### src/rtl/dmem_pkg.sv
// dmem_pkg: shared types and constants for the data-memory arbiter.
// Funct3 encodings, FSM/owner enums and the default memory size.
package dmem_pkg;

  localparam int DMEM_BYTES = 20480;

  localparam logic [2:0] F3_B  = 3'b000;
  localparam logic [2:0] F3_H  = 3'b001;
  localparam logic [2:0] F3_W  = 3'b010;
  localparam logic [2:0] F3_BU = 3'b100;
  localparam logic [2:0] F3_HU = 3'b101;

  typedef enum logic {
    IDLE,
    ACCESS
  } state_t;

  typedef enum logic {
    OWN_CPU,
    OWN_EXT
  } owner_t;

endpackage

### src/rtl/dmem_arbiter_if.sv
// dmem_arbiter_if: one requester port of the data-memory arbiter.
// master = requester side, slave = arbiter side.
interface dmem_arbiter_if #(
  parameter int ADDR_W = 32,
  parameter int DATA_W = 32
);

  logic              req_valid;
  logic              req_ready;
  logic [ADDR_W-1:0] addr;
  logic [DATA_W-1:0] wdata;
  logic              we;
  logic [2:0]        func3;
  logic              rsp_valid;
  logic [DATA_W-1:0] rdata;
  logic              err;

  modport master (
    output req_valid, addr, wdata, we, func3,
    input  req_ready, rsp_valid, rdata, err
  );

  modport slave (
    input  req_valid, addr, wdata, we, func3,
    output req_ready, rsp_valid, rdata, err
  );

endinterface

### src/rtl/dmem_access_check.sv
// dmem_access_check: combinational legality check of one access.
// Flags out-of-range, misaligned and unsupported-funct3 accesses.
module dmem_access_check
  import dmem_pkg::*;
#(
  parameter int ADDR_W    = 32,
  parameter int MEM_BYTES = DMEM_BYTES
) (
  input  logic [ADDR_W-1:0] addr,
  input  logic              we,
  input  logic [2:0]        func3,
  output logic              legal
);

  localparam logic [ADDR_W-1:0] LIMIT = ADDR_W'(MEM_BYTES);

  logic range_bad;
  logic half_bad;
  logic word_bad;
  logic f3_bad;

  // Each rule is evaluated independently and any hit blocks the access.
  always_comb begin
    range_bad = (addr >= LIMIT);
    half_bad  = (func3[1:0] == 2'b01) && addr[0];
    word_bad  = (func3[1:0] == 2'b10) && (addr[1:0] != 2'b00);
    if (we) begin
      f3_bad = !(func3 inside {F3_B, F3_H, F3_W});
    end else begin
      f3_bad = !(func3 inside {F3_B, F3_H, F3_W, F3_BU, F3_HU});
    end
    legal = !(range_bad | half_bad | word_bad | f3_bad);
  end

endmodule

### src/rtl/dmem_arbiter.sv
// dmem_arbiter: round-robin CPU/loader arbiter for the data memory.
// Accept in IDLE, drive memory in ACCESS, respond the cycle after.
module dmem_arbiter
  import dmem_pkg::*;
#(
  parameter int ADDR_W    = 32,
  parameter int DATA_W    = 32,
  parameter int MEM_BYTES = DMEM_BYTES
) (
  input  logic              clk,
  input  logic              reset,
  dmem_arbiter_if.slave     cpu,
  dmem_arbiter_if.slave     ext,
  output logic [ADDR_W-1:0] mem_addr,
  output logic [DATA_W-1:0] mem_wdata,
  output logic              mem_we,
  output logic [2:0]        mem_func3,
  input  logic [DATA_W-1:0] mem_rdata,
  output logic              busy
);

  state_t            state;
  owner_t            last_grant;
  owner_t            own;
  logic [ADDR_W-1:0] l_addr;
  logic [DATA_W-1:0] l_wdata;
  logic              l_we;
  logic [2:0]        l_f3;
  logic              legal;
  logic              grant_cpu;
  logic              grant_ext;
  logic [DATA_W-1:0] rsp_data;

  dmem_access_check #(
    .ADDR_W    (ADDR_W),
    .MEM_BYTES (MEM_BYTES)
  ) u_check (
    .addr  (l_addr),
    .we    (l_we),
    .func3 (l_f3),
    .legal (legal)
  );

  // Round robin: on a tie the port that did not win last time goes.
  always_comb begin
    grant_cpu = cpu.req_valid &
                (!ext.req_valid | (last_grant == OWN_EXT));
    grant_ext = ext.req_valid & !grant_cpu;
  end

  // Ready only in IDLE and never while reset is held.
  assign cpu.req_ready = reset & (state == IDLE) & grant_cpu;
  assign ext.req_ready = reset & (state == IDLE) & grant_ext;

  // Memory is driven only during ACCESS; writes need a legal access.
  always_comb begin
    busy      = (state == ACCESS);
    mem_addr  = busy ? l_addr  : '0;
    mem_wdata = busy ? l_wdata : '0;
    mem_func3 = busy ? l_f3    : '0;
    mem_we    = busy & l_we & legal;
    rsp_data  = (l_we | !legal) ? '0 : mem_rdata;
  end

  // Sequencer: latch winner, run one access, post owner response.
  always_ff @(posedge clk or negedge reset) begin
    if (!reset) begin
      state         <= IDLE;
      last_grant    <= OWN_EXT;
      own           <= OWN_CPU;
      l_addr        <= '0;
      l_wdata       <= '0;
      l_we          <= 1'b0;
      l_f3          <= '0;
      cpu.rsp_valid <= 1'b0;
      cpu.rdata     <= '0;
      cpu.err       <= 1'b0;
      ext.rsp_valid <= 1'b0;
      ext.rdata     <= '0;
      ext.err       <= 1'b0;
    end else begin
      unique case (state)
        IDLE: begin
          cpu.rsp_valid <= 1'b0;
          ext.rsp_valid <= 1'b0;
          if (cpu.req_ready | ext.req_ready) begin
            l_addr     <= grant_cpu ? cpu.addr  : ext.addr;
            l_wdata    <= grant_cpu ? cpu.wdata : ext.wdata;
            l_we       <= grant_cpu ? cpu.we    : ext.we;
            l_f3       <= grant_cpu ? cpu.func3 : ext.func3;
            own        <= grant_cpu ? OWN_CPU   : OWN_EXT;
            last_grant <= grant_cpu ? OWN_CPU   : OWN_EXT;
            state      <= ACCESS;
          end
        end
        ACCESS: begin
          state <= IDLE;
          if (own == OWN_CPU) begin
            cpu.rsp_valid <= 1'b1;
            cpu.rdata     <= rsp_data;
            cpu.err       <= !legal;
          end else begin
            ext.rsp_valid <= 1'b1;
            ext.rdata     <= rsp_data;
            ext.err       <= !legal;
          end
        end
      endcase
    end
  end

endmodule

### src/flat_wrapper.sv
// flat-port wrapper written by rule: the top's interface ports become plain ports
module dmem_arbiter_flat import dmem_pkg::*;
#(
  parameter int ADDR_W    = 32,
  parameter int DATA_W    = 32,
  parameter int MEM_BYTES = DMEM_BYTES
)
  (clk, reset, mem_addr, mem_wdata, mem_we, mem_func3, mem_rdata, busy, cpu_req_valid, cpu_addr, cpu_wdata, cpu_we, cpu_func3, cpu_req_ready, cpu_rsp_valid, cpu_rdata, cpu_err, ext_req_valid, ext_addr, ext_wdata, ext_we, ext_func3, ext_req_ready, ext_rsp_valid, ext_rdata, ext_err);
  dmem_arbiter_if #(.ADDR_W(ADDR_W), .DATA_W(DATA_W)) cpu_i ();
  dmem_arbiter_if #(.ADDR_W(ADDR_W), .DATA_W(DATA_W)) ext_i ();
  input  logic clk;
  input  logic reset;
  output logic [ADDR_W-1:0] mem_addr;
  output logic [DATA_W-1:0] mem_wdata;
  output logic mem_we;
  output logic [2:0] mem_func3;
  input  logic [DATA_W-1:0] mem_rdata;
  output logic busy;
  input wire logic [$bits(cpu_i.req_valid)-1:0] cpu_req_valid;
  input wire logic [$bits(cpu_i.addr)-1:0] cpu_addr;
  input wire logic [$bits(cpu_i.wdata)-1:0] cpu_wdata;
  input wire logic [$bits(cpu_i.we)-1:0] cpu_we;
  input wire logic [$bits(cpu_i.func3)-1:0] cpu_func3;
  output wire logic [$bits(cpu_i.req_ready)-1:0] cpu_req_ready;
  output wire logic [$bits(cpu_i.rsp_valid)-1:0] cpu_rsp_valid;
  output wire logic [$bits(cpu_i.rdata)-1:0] cpu_rdata;
  output wire logic [$bits(cpu_i.err)-1:0] cpu_err;
  input wire logic [$bits(ext_i.req_valid)-1:0] ext_req_valid;
  input wire logic [$bits(ext_i.addr)-1:0] ext_addr;
  input wire logic [$bits(ext_i.wdata)-1:0] ext_wdata;
  input wire logic [$bits(ext_i.we)-1:0] ext_we;
  input wire logic [$bits(ext_i.func3)-1:0] ext_func3;
  output wire logic [$bits(ext_i.req_ready)-1:0] ext_req_ready;
  output wire logic [$bits(ext_i.rsp_valid)-1:0] ext_rsp_valid;
  output wire logic [$bits(ext_i.rdata)-1:0] ext_rdata;
  output wire logic [$bits(ext_i.err)-1:0] ext_err;
  assign cpu_i.req_valid = cpu_req_valid;
  assign cpu_i.addr = cpu_addr;
  assign cpu_i.wdata = cpu_wdata;
  assign cpu_i.we = cpu_we;
  assign cpu_i.func3 = cpu_func3;
  assign cpu_req_ready = cpu_i.req_ready;
  assign cpu_rsp_valid = cpu_i.rsp_valid;
  assign cpu_rdata = cpu_i.rdata;
  assign cpu_err = cpu_i.err;
  assign ext_i.req_valid = ext_req_valid;
  assign ext_i.addr = ext_addr;
  assign ext_i.wdata = ext_wdata;
  assign ext_i.we = ext_we;
  assign ext_i.func3 = ext_func3;
  assign ext_req_ready = ext_i.req_ready;
  assign ext_rsp_valid = ext_i.rsp_valid;
  assign ext_rdata = ext_i.rdata;
  assign ext_err = ext_i.err;
  dmem_arbiter #(.ADDR_W(ADDR_W), .DATA_W(DATA_W), .MEM_BYTES(MEM_BYTES)) u_core (.clk(clk), .reset(reset), .cpu(cpu_i), .ext(ext_i), .mem_addr(mem_addr), .mem_wdata(mem_wdata), .mem_we(mem_we), .mem_func3(mem_func3), .mem_rdata(mem_rdata), .busy(busy));
endmodule
### config.mk
export PLATFORM = asap7
export DESIGN_NAME = dmem_arbiter_flat
export DESIGN_NICKNAME = d
export VERILOG_FILES = /design/src/rtl/dmem_pkg.sv /design/src/rtl/dmem_arbiter_if.sv /design/src/rtl/dmem_access_check.sv /design/src/rtl/dmem_arbiter.sv /design/src/flat_wrapper.sv
export SDC_FILE = /design/constraint.sdc
export NUM_CORES = 1
export LEC_CHECK = 0
export BUFFER_PORTS_ARGS = -buffer_cell BUFx2_ASAP7_75t_R
export CAP_MARGIN = 20
export CORE_ASPECT_RATIO = 0.9
export CORE_MARGIN = 0.5
export CORE_UTILIZATION = 47
export CORNER = TC
export DETAILED_ROUTE_END_ITERATION = 10
export HOLD_SLACK_MARGIN = 5.0
export PLACE_DENSITY = 0.78
export REMOVE_ABC_BUFFERS = 1
export SLEW_MARGIN = 20
export SYNTH_ARGS = -nofsm -noshare
export SYNTH_HDL_FRONTEND = slang
export SYNTH_SLANG_ARGS = --single-unit
### constraint.sdc
# times in ps, capacitances in fF
create_clock -name clk -period 266 [get_ports clk]
set_clock_uncertainty 10 [all_clocks]
set_input_delay 0 -clock clk [delete_from_list [all_inputs] [get_ports clk]]
set_output_delay 0 -clock clk [all_outputs]
set_load 3 [all_outputs]
======== Word-level counts from Yosys, hierarchy flattened ========
Index checks and enable logic that the tools add are counted.
word-level totals
  output and inout port bits .............. 139
  word-level logic and storage cells ...... 67
  flip-flop bits (word level) ............. 139
operators by class
  equal/unequal tests ..................... 8
  bitwise operators ....................... 15
  reduce and logical (&&, ||, !) cells .... 14
  $lt $le $gt $ge ......................... 1
  muxes and demuxes ....................... 16
operators with widths
  kind                                                                 number
  two-way mux 32 bit                                                   5
  greater-or-equal comparator 32 x 15 -> 1 bit, second input constant  1
  bitwise AND 1 bit                                                    7
  == test 3 bit, second input constant                                 2
  two-way mux 1 bit                                                    6
  two-way mux 3 bit                                                    2
  OR 1 bit                                                             6
  case mux 1 bit (2 select lines)                                      3
  AND reduction 2 bit                                                  3
  logical NOT 1 bit                                                    5
  nonzero test 5 bit                                                   1
  != test 2 bit, second input constant                                 2
  == test 3 x 1 -> 1 bit, second input constant                        1
  == test 3 x 2 -> 1 bit, second input constant                        1
  logical NOT 3 bit                                                    1
  nonzero test 3 bit                                                   1
  == test 2 x 1 -> 1 bit, second input constant                        1
  == test 2 bit, second input constant                                 1
  logical AND 1 bit                                                    2
  inverter 1 bit                                                       2
  nonzero test 2 bit                                                   1

======== Logic depth before layout (Yosys ltp) ========
Gate-level depths: netlist of run 1.
  depth in word-level cells ............... 9
  mapped depth ............................ 7
  mapped depth without buffers ............ 4

======== Modules after synthesis ========
Synthesis of run 1 repeated with hierarchy kept, for this count alone.
second synthesis, totals
  cells, all modules ...................... 825
  area total of the unflattened synthesis .. 115.065 sq um
modules (own cells, without submodules)
  module             area each (sq um)  instances  seq. area each (sq um)  cells an instance
  dmem_arbiter       113.826            1          52.692                  813
  dmem_access_check  1.239              1          0.000                   12

======== Worst setup path before layout of run 1 ========
No wires, ideal clock.
  path type ............................... reg-to-reg
  start point ............................. register u_core.l_addr[23]
  end point ............................... register, netlist name u_core.cpu.rdata[0]
  stages on the path, launching flop included .. 7
  setup time .............................. 18.9 ps
  path buffers ............................ 2
  arrival ................................. 248.4 ps
  setup slack ............................. -11.3 ps
  cell sequence ........................... DFFASRHQNx1 > AND4x1 > AND5x1 > AND5x2 > BUFx6f > BUFx6f > AO22x2
on the way
  cells in the longest elaborated chain, start to end .. 6
RTL lines
  element                                       RTL line                 source
  from (decl)                                   dmem_arbiter.sv:25       logic [ADDR_W-1:0] l_addr;
  from (signal assigned)                        dmem_arbiter.sv:87       l_addr <= grant_cpu ? cpu.addr : ext.addr;
  greater-or-equal comparator 32 x 15 -> 1 bit  dmem_access_check.sv:24  range_bad = (addr >= LIMIT);
  OR 1 bit (3 in a row)                         dmem_access_check.sv:32  legal = !(range_bad | half_bad | word_bad | f3_bad);
  OR 1 bit                                      dmem_arbiter.sv:62       rsp_data = (l_we | !legal) ? '0 : mem_rdata;
  two-way mux 32 bit                            dmem_arbiter.sv:62
No other way between the ends.
A chain may end at the register's enable or synchronous reset.

======== Worst setup path in the final report of run 1 ========
  start point ............................. register u_core.l_addr[24]
  end point ............................... output port mem_we
on the way
  cells in the longest elaborated chain, start to end .. 6
RTL lines
  element                                       RTL line                 source
  greater-or-equal comparator 32 x 15 -> 1 bit  dmem_access_check.sv:24
  OR 1 bit (3 in a row)                         dmem_access_check.sv:32
  logical NOT 1 bit                             dmem_access_check.sv:32
  bitwise AND 1 bit                             dmem_arbiter.sv:61       mem_we = busy & l_we & legal;
  to (decl)                                     flat_wrapper.sv:15       output logic mem_we;
No other way between the ends.

==> results of run 1 <==
==> per-stage QoR <==
stage / total power, mW / area (um^2)
after CTS: 1.87 / 187
after floorplan: 0.955 / 119
final: 2.17 / 224
after global placement: 1.11 / 151
after global routing: 2.19 / 224
after detailed placement: 1.11 / 151
==> flip-flops by register name (all words and copies together), names as in the netlist <==
signal	count
u_core.l_addr	32
u_core.own	1
u_core.cpu.rsp_valid	1
u_core.last_grant	1
u_core.ext.rsp_valid	1
u_core.l_we	1
u_core.l_wdata	32
u_core.cpu.rdata	32
u_core.ext.rdata	32
u_core.cpu.err	1
u_core.ext.err	1
u_core.busy	1
u_core.l_f3	3
==> path summary, 6_finish.rpt <==
path	from	endpoint	slack [ps]	cells past startpoint
worst max-delay path	u_core.l_addr[24]	mem_we	-84	6
worst min-delay path	ext_addr[15]	u_core.l_addr[15]	-12	5
min in group asynchronous	reset	u_core.cpu.rsp_valid	24	7
max in group asynchronous	reset	u_core.last_grant	105	8
worst min register to register	u_core.ext.err	u_core.ext.err	46	1
worst max register to register	u_core.l_addr[24]	u_core.ext.rdata[11]	-56	8
==> cell usage after synthesis <==
master       instances
AO21x1               5
AND5x1               1
AOI22x1              3
DFFASRHQNx1        139
AND5x2               1
AND3x1               1
OA31x2              68
NAND2x1             69
NOR2x1              70
INVx1               75
AO32x1               1
AO22x2              30
OAI21x1              1
OA21x2               1
AOI21x1              2
AO22x1              34
BUFx2               65
AND2x2             141
AND4x1              68
BUFx6f               4
BUFx3                1
TIEHIx1              1
==> metal layers <==
layer | vias to the layer above | track usage, % | share of wire [%]
M7 | - | 0 | 0
M6 | 0 | 0 | 0.088
M5 | 4 | 3.25 | 5.8
M4 | 325 | 6.61 | 18
M3 | 1961 | 33.8 | 50
M2 | 7554 | 32.0 | 26
M1 | 4747 | - | -
==> cell type report <==
type	instances	area (um^2)	area share, %
timing repair buffer	1038	90.5	40.3
multi-input combinational	497	63.4	28.2
sequential	139	52.7	23.5
tie	139	6.08	2.71
clock buffer	21	4.18	1.86
inverter	75	3.28	1.46
tap	110	3.21	1.43
clock inverter	10	1.17	0.520
==> report_power, final <==
group | switching, mW | total, mW | internal [mW] | leakage (nW)
combinational | 0.402 | 0.890 | 0.488 | 173
sequential | 0.103 | 0.641 | 0.538 | 22.9
clock | 0.293 | 0.639 | 0.346 | 7.42
total | 0.798 | 2.17 | 1.37 | 204
==> worst reg2reg max path: stages (launching register included) <==
cell and delay [ps]:
DFFASRHQNx1 66, AND4x1 36, AND5x1 42, AND5x2 39, BUFx3 22, BUFx12f 22
BUFx6f 25, BUFx12f 17, AO22x2 22
==> cell families (layout without fill, tap and decap cells) <==
kind of cell           Yosys count  count (layout)  synth area share, %
AO/OA/AOI/OAI                  145             146                 21.2
buffers and inverters          145            1144                 7.33
flip-flops                     139             139                 44.5
other                            1             139               0.0369
AND/OR/NAND/NOR                351             351                 26.9
==> repair_timing <==
item                                    4_1_cts  5_1_grt
setup buffers                                15       17
gates resized for setup                     200      177
endpoints found under the hold margin       273      210
endpoints found under the setup margin      119      196
cloned                                       14       18
hold buffers                                277      339
pin swaps                                    31       17
==> cell usage in the layout, fill, tap and decap left out, types with 3 or more instances in the layout <==
master / synthesis / routed
INVx5: 0 / 4
BUFx12f: 0 / 31
AO22x1: 34 / 10
BUFx10: 0 / 22
BUFx6f: 4 / 88
OA31x2: 68 / 68
NAND2x2: 0 / 40
DFFASRHQNx1: 139 / 139
TIEHIx1: 1 / 139
NAND2x1: 69 / 29
AO22x2: 30 / 54
INVx1: 75 / 75
AND4x1: 68 / 68
BUFx2: 65 / 862
AO21x1: 5 / 4
AND2x2: 141 / 140
NOR2x2: 0 / 59
AOI22x1: 3 / 3
BUFx4: 0 / 5
BUFx3: 1 / 44
NOR2x1: 70 / 11
==> results.ini, run 1 <==
[place]
gp_congestion=0.574
portBuffers=310
placed_cells=1319
dp_hpwl_um=2010
pre_cts_slack_ps=-14.8

[sta]
tightest_slew_ps=141
finalCriticalPeriod_ps=350
hold_viol=5
hold_ws_ps=-12.0
grt_setup_unrepaired=true
max_slew_margin_pct=55.8
fin_tns_setup_ps=-5233
post-route-period-util_pct=131
fmax_ghz=2.86
final.setup.worst_slack_ps=-83.7
setup_viol=197
final_max_slew_viol_count=0

[grt]
grt_usage_pct=15.5
grt_pass1_vias=10813
grt_pass1_wl_um=5640
grt_max_degree=141
grt_overflow=0

[detailed_routing]
drt_iter0_markers=373
drt-vias-per-instance=7.19
drcViolationCount=0
routed_wl_um=5700
firstDrtPassIters=4
dr_wl_m3_um=2840
wl_per_cell_um=2.81
detail-route-antenna-nets=0
vias=14591
wl_m2_um=1490
wl_m4_um=1030

[die]
pin_count=311
die-area_um2=285
core_um2=248
die_h_um=16.1
fp-row-count=55
die_x_um=17.7
initial_core_util_pct=47.8

[synthesis]
syn_area_per_cell_um2=0.152
synth-seq-area-share_pct=44.5
syn_area_um2=119
yosys_warnings=1
synthTopCellsByArea=DFFASRHQNx1 44%, OA31x2 13%, AND2x2 10%
ys_ff_latch=139
yosysTopAreaCell=DFFASRHQNx1
synth_top_area_share_pct=44.5
ys_types=22
synthCells=781

[worst_hold_path]
hp-class=in -> reg

[critical_path]
cp_slowest_stage_delay_ps=66
crit_fanout=2
crit_slowest_cell=DFFASRHQNx1
startpoint_type=register
crit_top_cell=AND4x1
critPathBufInv=2
cp_top_family=simple AND/OR/NAND/NOR gates
crit_type=reg -> out
endpoint_kind=primary output
worstPathRequired_ps=256
critPathArrivalTime_ps=340
cp_cell_sequence=AND4x1, AND5x1, AND5x2, BUFx6f, AND4x1, BUFx3

[pwr]
power.density_nw_per_um2=9670
p_leak_nw=204
ir_worst_vdd_v=0.00727

[clock_network]
h-tree-depth=4
cts_max_path_buffers=2
clk_pin_slew_ps=18
insertion_delay_ps=85
numCtsBuffers=17
root_buffer=BUFx4
cts_sinks=139
cts_tree=built

[final_layout]
diodes=0
fin_nets=2079
fin_util_pct=90.6
area_delta_synth_final_pct=89.4
stdcell_count=2029
layout-drive-gt1-share_pct=74.7
fillCellCount=556

[status]
violations=hold timing, setup timing
status=finished with violations

[flow_run]
cap_violations=0

Power figures use the tool's default switching activity.
==> inputs of run 2 (changes only) <==
--- a/config.mk
+++ b/config.mk
@@ -15,6 +15,7 @@
 export HOLD_SLACK_MARGIN = 5.0
 export PLACE_DENSITY = 0.78
 export REMOVE_ABC_BUFFERS = 1
+export SETUP_SLACK_MARGIN = 40.0
 export SLEW_MARGIN = 20
 export SYNTH_ARGS = -nofsm -noshare
 export SYNTH_HDL_FRONTEND = slang
==> run 2 against run 1 <==
Net effect:
- the run still ends with hold timing, setup timing unresolved
- cell count increased by 1.1%
- critical path depth shrank 2
- utilization is 2.0 points higher
- flip-flop and latch count is the same
- largest power group unchanged
==> results.ini, run 2 (synthesis results as in run 1) <==
[clock_network]
numCtsBuffers=17  ; unchanged
clk_pin_slew_ps=19  ; about the same
cts_sinks=139  ; unchanged
h-tree-depth=4  ; unchanged
root_buffer=BUFx4
cts_tree=built
cts_max_path_buffers=2  ; unchanged
insertion_delay_ps=85  ; about the same

[final_layout]
area_delta_synth_final_pct=93.7
fin_nets=2102  ; +1.1%
layout-drive-gt1-share_pct=76.8  ; +2.1 points
diodes=0  ; unchanged
stdcell_count=2052  ; +1.1%
mostFrequentLayoutCell=BUFx2
fin_util_pct=92.6  ; +2.0 points
fillCellCount=463  ; -17%
layout_common_cells=865 x BUFx2, 140 x AND2x2, 139 x DFFASRHQNx1, 139 x TIEHIx1, 103 x BUFx6f
design_area_um2=229  ; +2.2%

[die]
die_h_um=16.1  ; unchanged
fp-row-count=55  ; unchanged
die_x_um=17.7  ; unchanged
core_um2=248  ; unchanged
die-area_um2=285  ; unchanged
pin_count=311  ; unchanged
initial_core_util_pct=47.8  ; unchanged

[sta]
post-route-period-util_pct=135  ; +3.3 points
hold_viol=24  ; +19
tightest_slew_ps=210  ; +68.6 ps
max_slew_margin_pct=34.4  ; -21 points
fin_tns_setup_ps=-6772  ; -1539 ps
final.setup.worst_slack_ps=-92.6  ; -8.88 ps
finalCriticalPeriod_ps=359  ; +8.88 ps
grt_setup_unrepaired=true
final_max_slew_viol_count=0  ; unchanged
setup_viol=198  ; +0.51%
fmax_ghz=2.79  ; -2.5%
hold_ws_ps=-16.5  ; -4.47 ps

[detailed_routing]
wl_per_cell_um=2.88  ; +2.5%
wl_m2_um=1570  ; +5.1%
top_layer_used=M6
dr_wl_m3_um=2870  ; +0.84%
drcViolationCount=0  ; unchanged
vias=15100  ; +3.5%
detail-route-antenna-nets=0  ; unchanged
routed_wl_um=5910  ; +3.6%
firstDrtPassIters=4  ; unchanged
drt-vias-per-instance=7.36  ; +2.3%
drt_iter0_markers=401  ; +7.5%
wl_m4_um=1110  ; +7.7%

[place]
place_area_um2=151  ; unchanged
portBuffers=310  ; unchanged
dp_hpwl_um=2010  ; unchanged
placed_cells=1319  ; unchanged
gp_congestion=0.574  ; unchanged

[status]
status=finished with violations
violations=hold timing, setup timing

[pwr]
ir_worst_vdd_v=0.00621  ; -14%
power.density_nw_per_um2=9540  ; -1.3%
p_leak_nw=212  ; +4.1%

[critical_path]
endpoint_kind=primary output
crit_fanout=66  ; +64
crit_top_cell=BUFx3
crit_type=reg -> out
crit_slowest_cell=DFFASRHQNx1
critPathArrivalTime_ps=349  ; +9 ps
cp_cell_sequence=BUFx3, INVx1, AND4x1, BUFx3
startpoint_type=register
cp_slowest_stage_delay_ps=66  ; about the same
worstPathRequired_ps=256  ; about the same

[grt]
grt_pass1_wl_um=6170  ; +9.4%
grt_usage_pct=17.2  ; +1.6 points
grt_overflow=0  ; unchanged
grt_pass1_vias=11288  ; +4.4%
grt_max_degree=118  ; -16%

[worst_hold_path]
hp-class=in -> reg

[flow_run]
cap_violations=0  ; unchanged

[run 2: cell count changes in the layout (fill, tap and decap cells not counted), sizes merged]
cell	before	now
BUF	1059	1083
OAI21	2	1
[run 2: layer usage]
| layer | track usage, % | vias up |
|---|---|---|
| M2 | 36.1 | 7714 |
| M3 | 37.5 | 2241 |
| M5 | 3.47 | 13 |
| M7 | 0 | - |
| M4 | 6.49 | 341 |
| M6 | 0 | 0 |
| M1 | - | 4791 |
[run 2: layout make-up]
cell class                 count  area (um^2)  share of cell area [%]
clock inverter                10         1.17                   0.508
sequential                   139         52.7                    23.0
tie                          139         6.08                    2.65
multi-input combinational    496         64.6                    28.2
tap                          110         3.21                    1.40
inverter                      75         3.32                    1.45
clock buffer                  21         4.18                    1.82
timing repair buffer        1062         94.2                    41.0
[run 2: worst paths after layout]
check                                       start              endpoint  slack [ps]  depth (start not counted)
min in group asynchronous                   reset     u_core.l_addr[22]          10                          5
worst min-delay path                cpu_wdata[15]    u_core.l_wdata[15]         -16                          5
max in group asynchronous                   reset    u_core.l_wdata[23]         100                          6
worst max register to register  u_core.l_addr[23]  u_core.ext.rdata[29]         -64                          9
worst min register to register     u_core.cpu.err        u_core.cpu.err          47                          1
worst max-delay path                  u_core.l_we                mem_we         -93                          4
[run 2: report_power, final]
group	leakage [nW]	internal, mW	switching, mW	total (mW)
sequential	22.9	0.538	0.104	0.643
clock	7.42	0.346	0.289	0.635
combinational	182	0.497	0.415	0.913
total	212	1.38	0.808	2.19
[run 2: per-stage QoR]
| stage | power, mW | setup WS [ps] |
|---|---|---|
| 4_1_cts | 1.97 | -65.5 |
| 3_3_place_gp | 1.11 | -8.46 |
| 6_report | 2.19 | -92.6 |
| 3_5_place_dp | 1.11 | -14.8 |
| 5_1_grt | 2.21 | -90.0 |
| 2_1_floorplan | 0.955 | -669 |
[run 2: worst max-delay path: cells and delay by family, from the launching register on]
kind,cells,cell delay [ps]
buffers and inverters,3,123
DFF,1,66
and+or+nand+nor,1,39
[run 2: repair_timing]
action / in CTS / in global routing
gates cloned: 31 / 4
pin swaps: 53 / 64
gates resized for setup: 361 / 81
endpoints found under the hold margin: 273 / 69
hold buffers: 285 / 343
endpoints found under the setup margin: 205 / 207
setup buffers: 32 / 7
==> inputs of run 3 (changes only) <==
--- a/config.mk
+++ b/config.mk
@@ -5,15 +5,16 @@
 export SDC_FILE = /design/constraint.sdc
 export NUM_CORES = 1
 export LEC_CHECK = 0
+export ABC_AREA = 1
 export BUFFER_PORTS_ARGS = -buffer_cell BUFx2_ASAP7_75t_R
 export CAP_MARGIN = 20
 export CORE_ASPECT_RATIO = 0.9
 export CORE_MARGIN = 0.5
-export CORE_UTILIZATION = 47
+export CORE_UTILIZATION = 48
 export CORNER = TC
 export DETAILED_ROUTE_END_ITERATION = 10
-export HOLD_SLACK_MARGIN = 5.0
-export PLACE_DENSITY = 0.78
+export HOLD_SLACK_MARGIN = 2.0
+export PLACE_DENSITY = 0.8
 export REMOVE_ABC_BUFFERS = 1
 export SETUP_SLACK_MARGIN = 40.0
 export SLEW_MARGIN = 20
==> run 3 against run 2 <==
Net effect:
- the flow finishes with violations (setup timing)
- clock power shrank 8.8%
- first-iteration DRC count shrank 25%
- largest power group unchanged
- critical path type unchanged
- final area grew 1.1%
==> results.ini, run 3 <==
[synthesis]
syn_area_um2=120  ; +0.89%
synth_top_area_share_pct=44.1  ; -0.39 points
synth_ff_type=DFFASRHQNx1
synth_common_cells=276 x NOR2x1, 145 x INVx1, 141 x AO21x1
yosysTopAreaCell=DFFASRHQNx1
ys_types=25  ; +14%
synth-seq-area-share_pct=44.1  ; -0.39 points
synthCells=885  ; +13%
synth-async-reset-ratio_pct=100  ; unchanged
syn_area_per_cell_um2=0.135  ; -11%
synth_most_common_cell=NOR2x1
synthTopCellsByArea=DFFASRHQNx1 44%, NOR2x1 20%, AO21x1 10%
ys_ff_latch=139  ; unchanged
yosys_warnings=1  ; unchanged

[sta]
setup_viol=205  ; +3.5%
final_max_slew_viol_count=0  ; unchanged
finalCriticalPeriod_ps=308  ; -50.8 ps
max_slew_margin_pct=78.9  ; +44 points
fin_tns_setup_ps=-4107  ; +2666 ps
post-route-period-util_pct=116  ; -19 points
final.setup.worst_slack_ps=-41.8  ; +50.8 ps
fmax_ghz=3.25  ; +17%
hold_viol=0  ; -100%
tightest_slew_ps=67.6  ; -142 ps
grt_setup_unrepaired=true

[critical_path]
cp_cell_sequence=BUFx3, AOI21x1, INVx1, AND4x1, AND4x1, BUFx3
crit_type=reg -> out
critPathArrivalTime_ps=298  ; -51 ps
startpoint_type=register
cp_slowest_stage_delay_ps=63  ; -3 ps
endpoint_kind=primary output
crit_fanout=4  ; -94%
worstPathRequired_ps=256  ; about the same
crit_slowest_cell=DFFASRHQNx1

[grt]
grt_pass1_vias=11254  ; -0.30%
grt_usage_pct=15.6  ; -1.5 points
grt_max_degree=140  ; +19%
grt_pass1_wl_um=5570  ; -9.6%
grt_overflow=0  ; unchanged

[die]
die_x_um=17.6  ; -0.58%
pin_count=311  ; unchanged
fp-row-count=55  ; unchanged
core_um2=246  ; -0.65%
initial_core_util_pct=48.6  ; +0.74 points
die_h_um=16.0  ; -0.57%
die-area_um2=282  ; -1.1%

[status]
violations=setup timing
status=finished with violations

[pwr]
clock_power_share_pct=19.2  ; -9.8 points
pwr-share-comb_pct=50.0  ; +8.3 points
seqPwrFrac_pct=30.8  ; +1.5 points
total_power_mw=3.02  ; +38%
swShare_pct=40.4  ; +3.5 points
p_leak_nw=207  ; -2.3%
power.density_nw_per_um2=13000  ; +36%
p_switching_mw=1.22  ; +51%
ir_worst_vdd_v=0.0108  ; +73%
intPower_mw=1.80  ; +30%

[final_layout]
fillCellCount=453  ; -2.2%
diodes=0  ; unchanged
register_area_um2=52.7  ; unchanged
multi_input_area_um2=62.0  ; -4.1%
area_delta_synth_final_pct=94.1
layout_common_cells=844 x BUFx2, 183 x NOR2x1, 143 x INVx1
fin_nets=2225  ; +5.9%
layout-drive-gt1-share_pct=60.1  ; -17 points
mostFrequentLayoutCell=BUFx2

[clock_network]
cts_sinks=139  ; unchanged
cts_max_path_buffers=2  ; unchanged
clk_pin_slew_ps=17  ; -2 ps
h-tree-depth=4  ; unchanged
insertion_delay_ps=86  ; about the same
root_buffer=BUFx4
cts_tree=built
numCtsBuffers=17  ; unchanged

[worst_hold_path]
hp-class=in -> reg

[detailed_routing]
routed_wl_um=5630  ; -4.7%
wl_per_cell_um=2.59  ; -10%
vias=14881  ; -1.5%
drt_iter0_markers=299  ; -25%
drt-vias-per-instance=6.85  ; -6.9%
drcViolationCount=0  ; unchanged
firstDrtPassIters=4  ; unchanged
detail-route-antenna-nets=0  ; unchanged

[place]
gp_congestion=0.563  ; -1.9%
portBuffers=310  ; unchanged
dp_hpwl_um=1920  ; -4.8%

[flow_run]
cap_violations=0  ; unchanged

[run 3: cell count changes after synthesis, moves of 30 or more]
| cell | delta |
|---|---|
| NAND2x1 | -61 |
| AO21x1 | +136 |
| AO22x1 | -34 |
| AOI21x1 | +65 |
| INVx1 | +70 |
| AND2x2 | -140 |
| OA31x2 | -68 |
| NOR2x1 | +206 |
| AO22x2 | -30 |
| AND4x1 | -64 |
[run 3: logic make-up (layout without fill, tap and decap cells)]
kind of cell | count (synthesis) | in the layout | share of synthesized area, %
compound gates | 212 | 212 | 17.2
flops | 139 | 139 | 44.1
other cells | 1 | 139 | 0.0366
simple gates | 327 | 327 | 28.6
buf+inv | 206 | 1246 | 10.1
[run 3: power groups by stage]
stage,Combinational [mW],Sequential [mW],Clock (mW)
4_1_cts,1.21,0.892,0.566
2_1_floorplan,0.682,0.939,0
5_1_grt,1.54,0.933,0.591
3_3_place_gp,1.02,0.896,0
6_report,1.51,0.929,0.579
3_5_place_dp,1.03,0.899,0
[run 3: area by class of cell]
cell class              count  area share (%)
well taps                 110            1.38
repair buffers           1069            41.7
clock inverters            10           0.364
flip-flops and latches    139            22.7
clock buffers              19            1.61
multi-input cells         539            26.7
repair inverters            2          0.0754
tie cells                 139            2.62
inverters                 146            2.80
[run 3: worst paths after layout]
kind	startpoint	end	slack, ps	cells past startpoint
worst max register to register	u_core.l_f3[1]	u_core.cpu.rdata[31]	-36	11
min in group asynchronous	reset	u_core.busy	16	7
max in group asynchronous	reset	u_core.cpu.rdata[1]	148	8
worst min register to register	u_core.cpu.rsp_valid	u_core.cpu.rsp_valid	60	2
worst max-delay path	u_core.l_f3[1]	mem_we	-42	6
worst min-delay path	ext_addr[31]	u_core.l_addr[31]	1	6
[run 3: metal layers]
metal  share of wire [%]  global-route usage (%)  vias up  wire (um)
M1                     -                       -     4887          -
M2                    26                    32.3     7686       1450
M3                    51                    34.3     1980       2900
M4                    18                    6.32      322        998
M5                   5.1                    3.03        6        285
M6                 0.018                       0        0          1
M7                     0                       0        -          0
[run 3: per-stage QoR]
stage / cell area [um^2] / util [%] / setup WS [ps] / instances / hold WS [ps]
2_1_floorplan: 120 / - / -691 / 963 / -36.7
3_3_place_gp: 152 / 61.9 / -3.20 / 1437 / 25.7
3_5_place_dp: 152 / 61.9 / -6.57 / 1437 / 25.9
4_1_cts: 191 / 77.7 / -23.3 / 1816 / -41.5
5_1_grt: 232 / 94.3 / -48.9 / 2173 / -1.88
6_report: 232 / 94.3 / -41.8 / 2173 / 0.960
[run 3: critical path: cells and delay by family (launching register included)]
family | cells | cell delay [ps]
AOI/OAI and AO/OA | 1 | 17
buffers and inverters | 3 | 67
DFF | 1 | 63
and+or+nand+nor | 2 | 65
[run 3: timing repair]
| action | in CTS | in global routing |
|---|---|---|
| pin swaps | 6 | 22 |
| cloned | 22 | 15 |
| gates resized for setup | 146 | 217 |
| setup buffers | 24 | 39 |
| setup endpoints to repair | 204 | 210 |
| endpoints found under the hold margin | 273 | 92 |
| hold buffers | 304 | 301 |
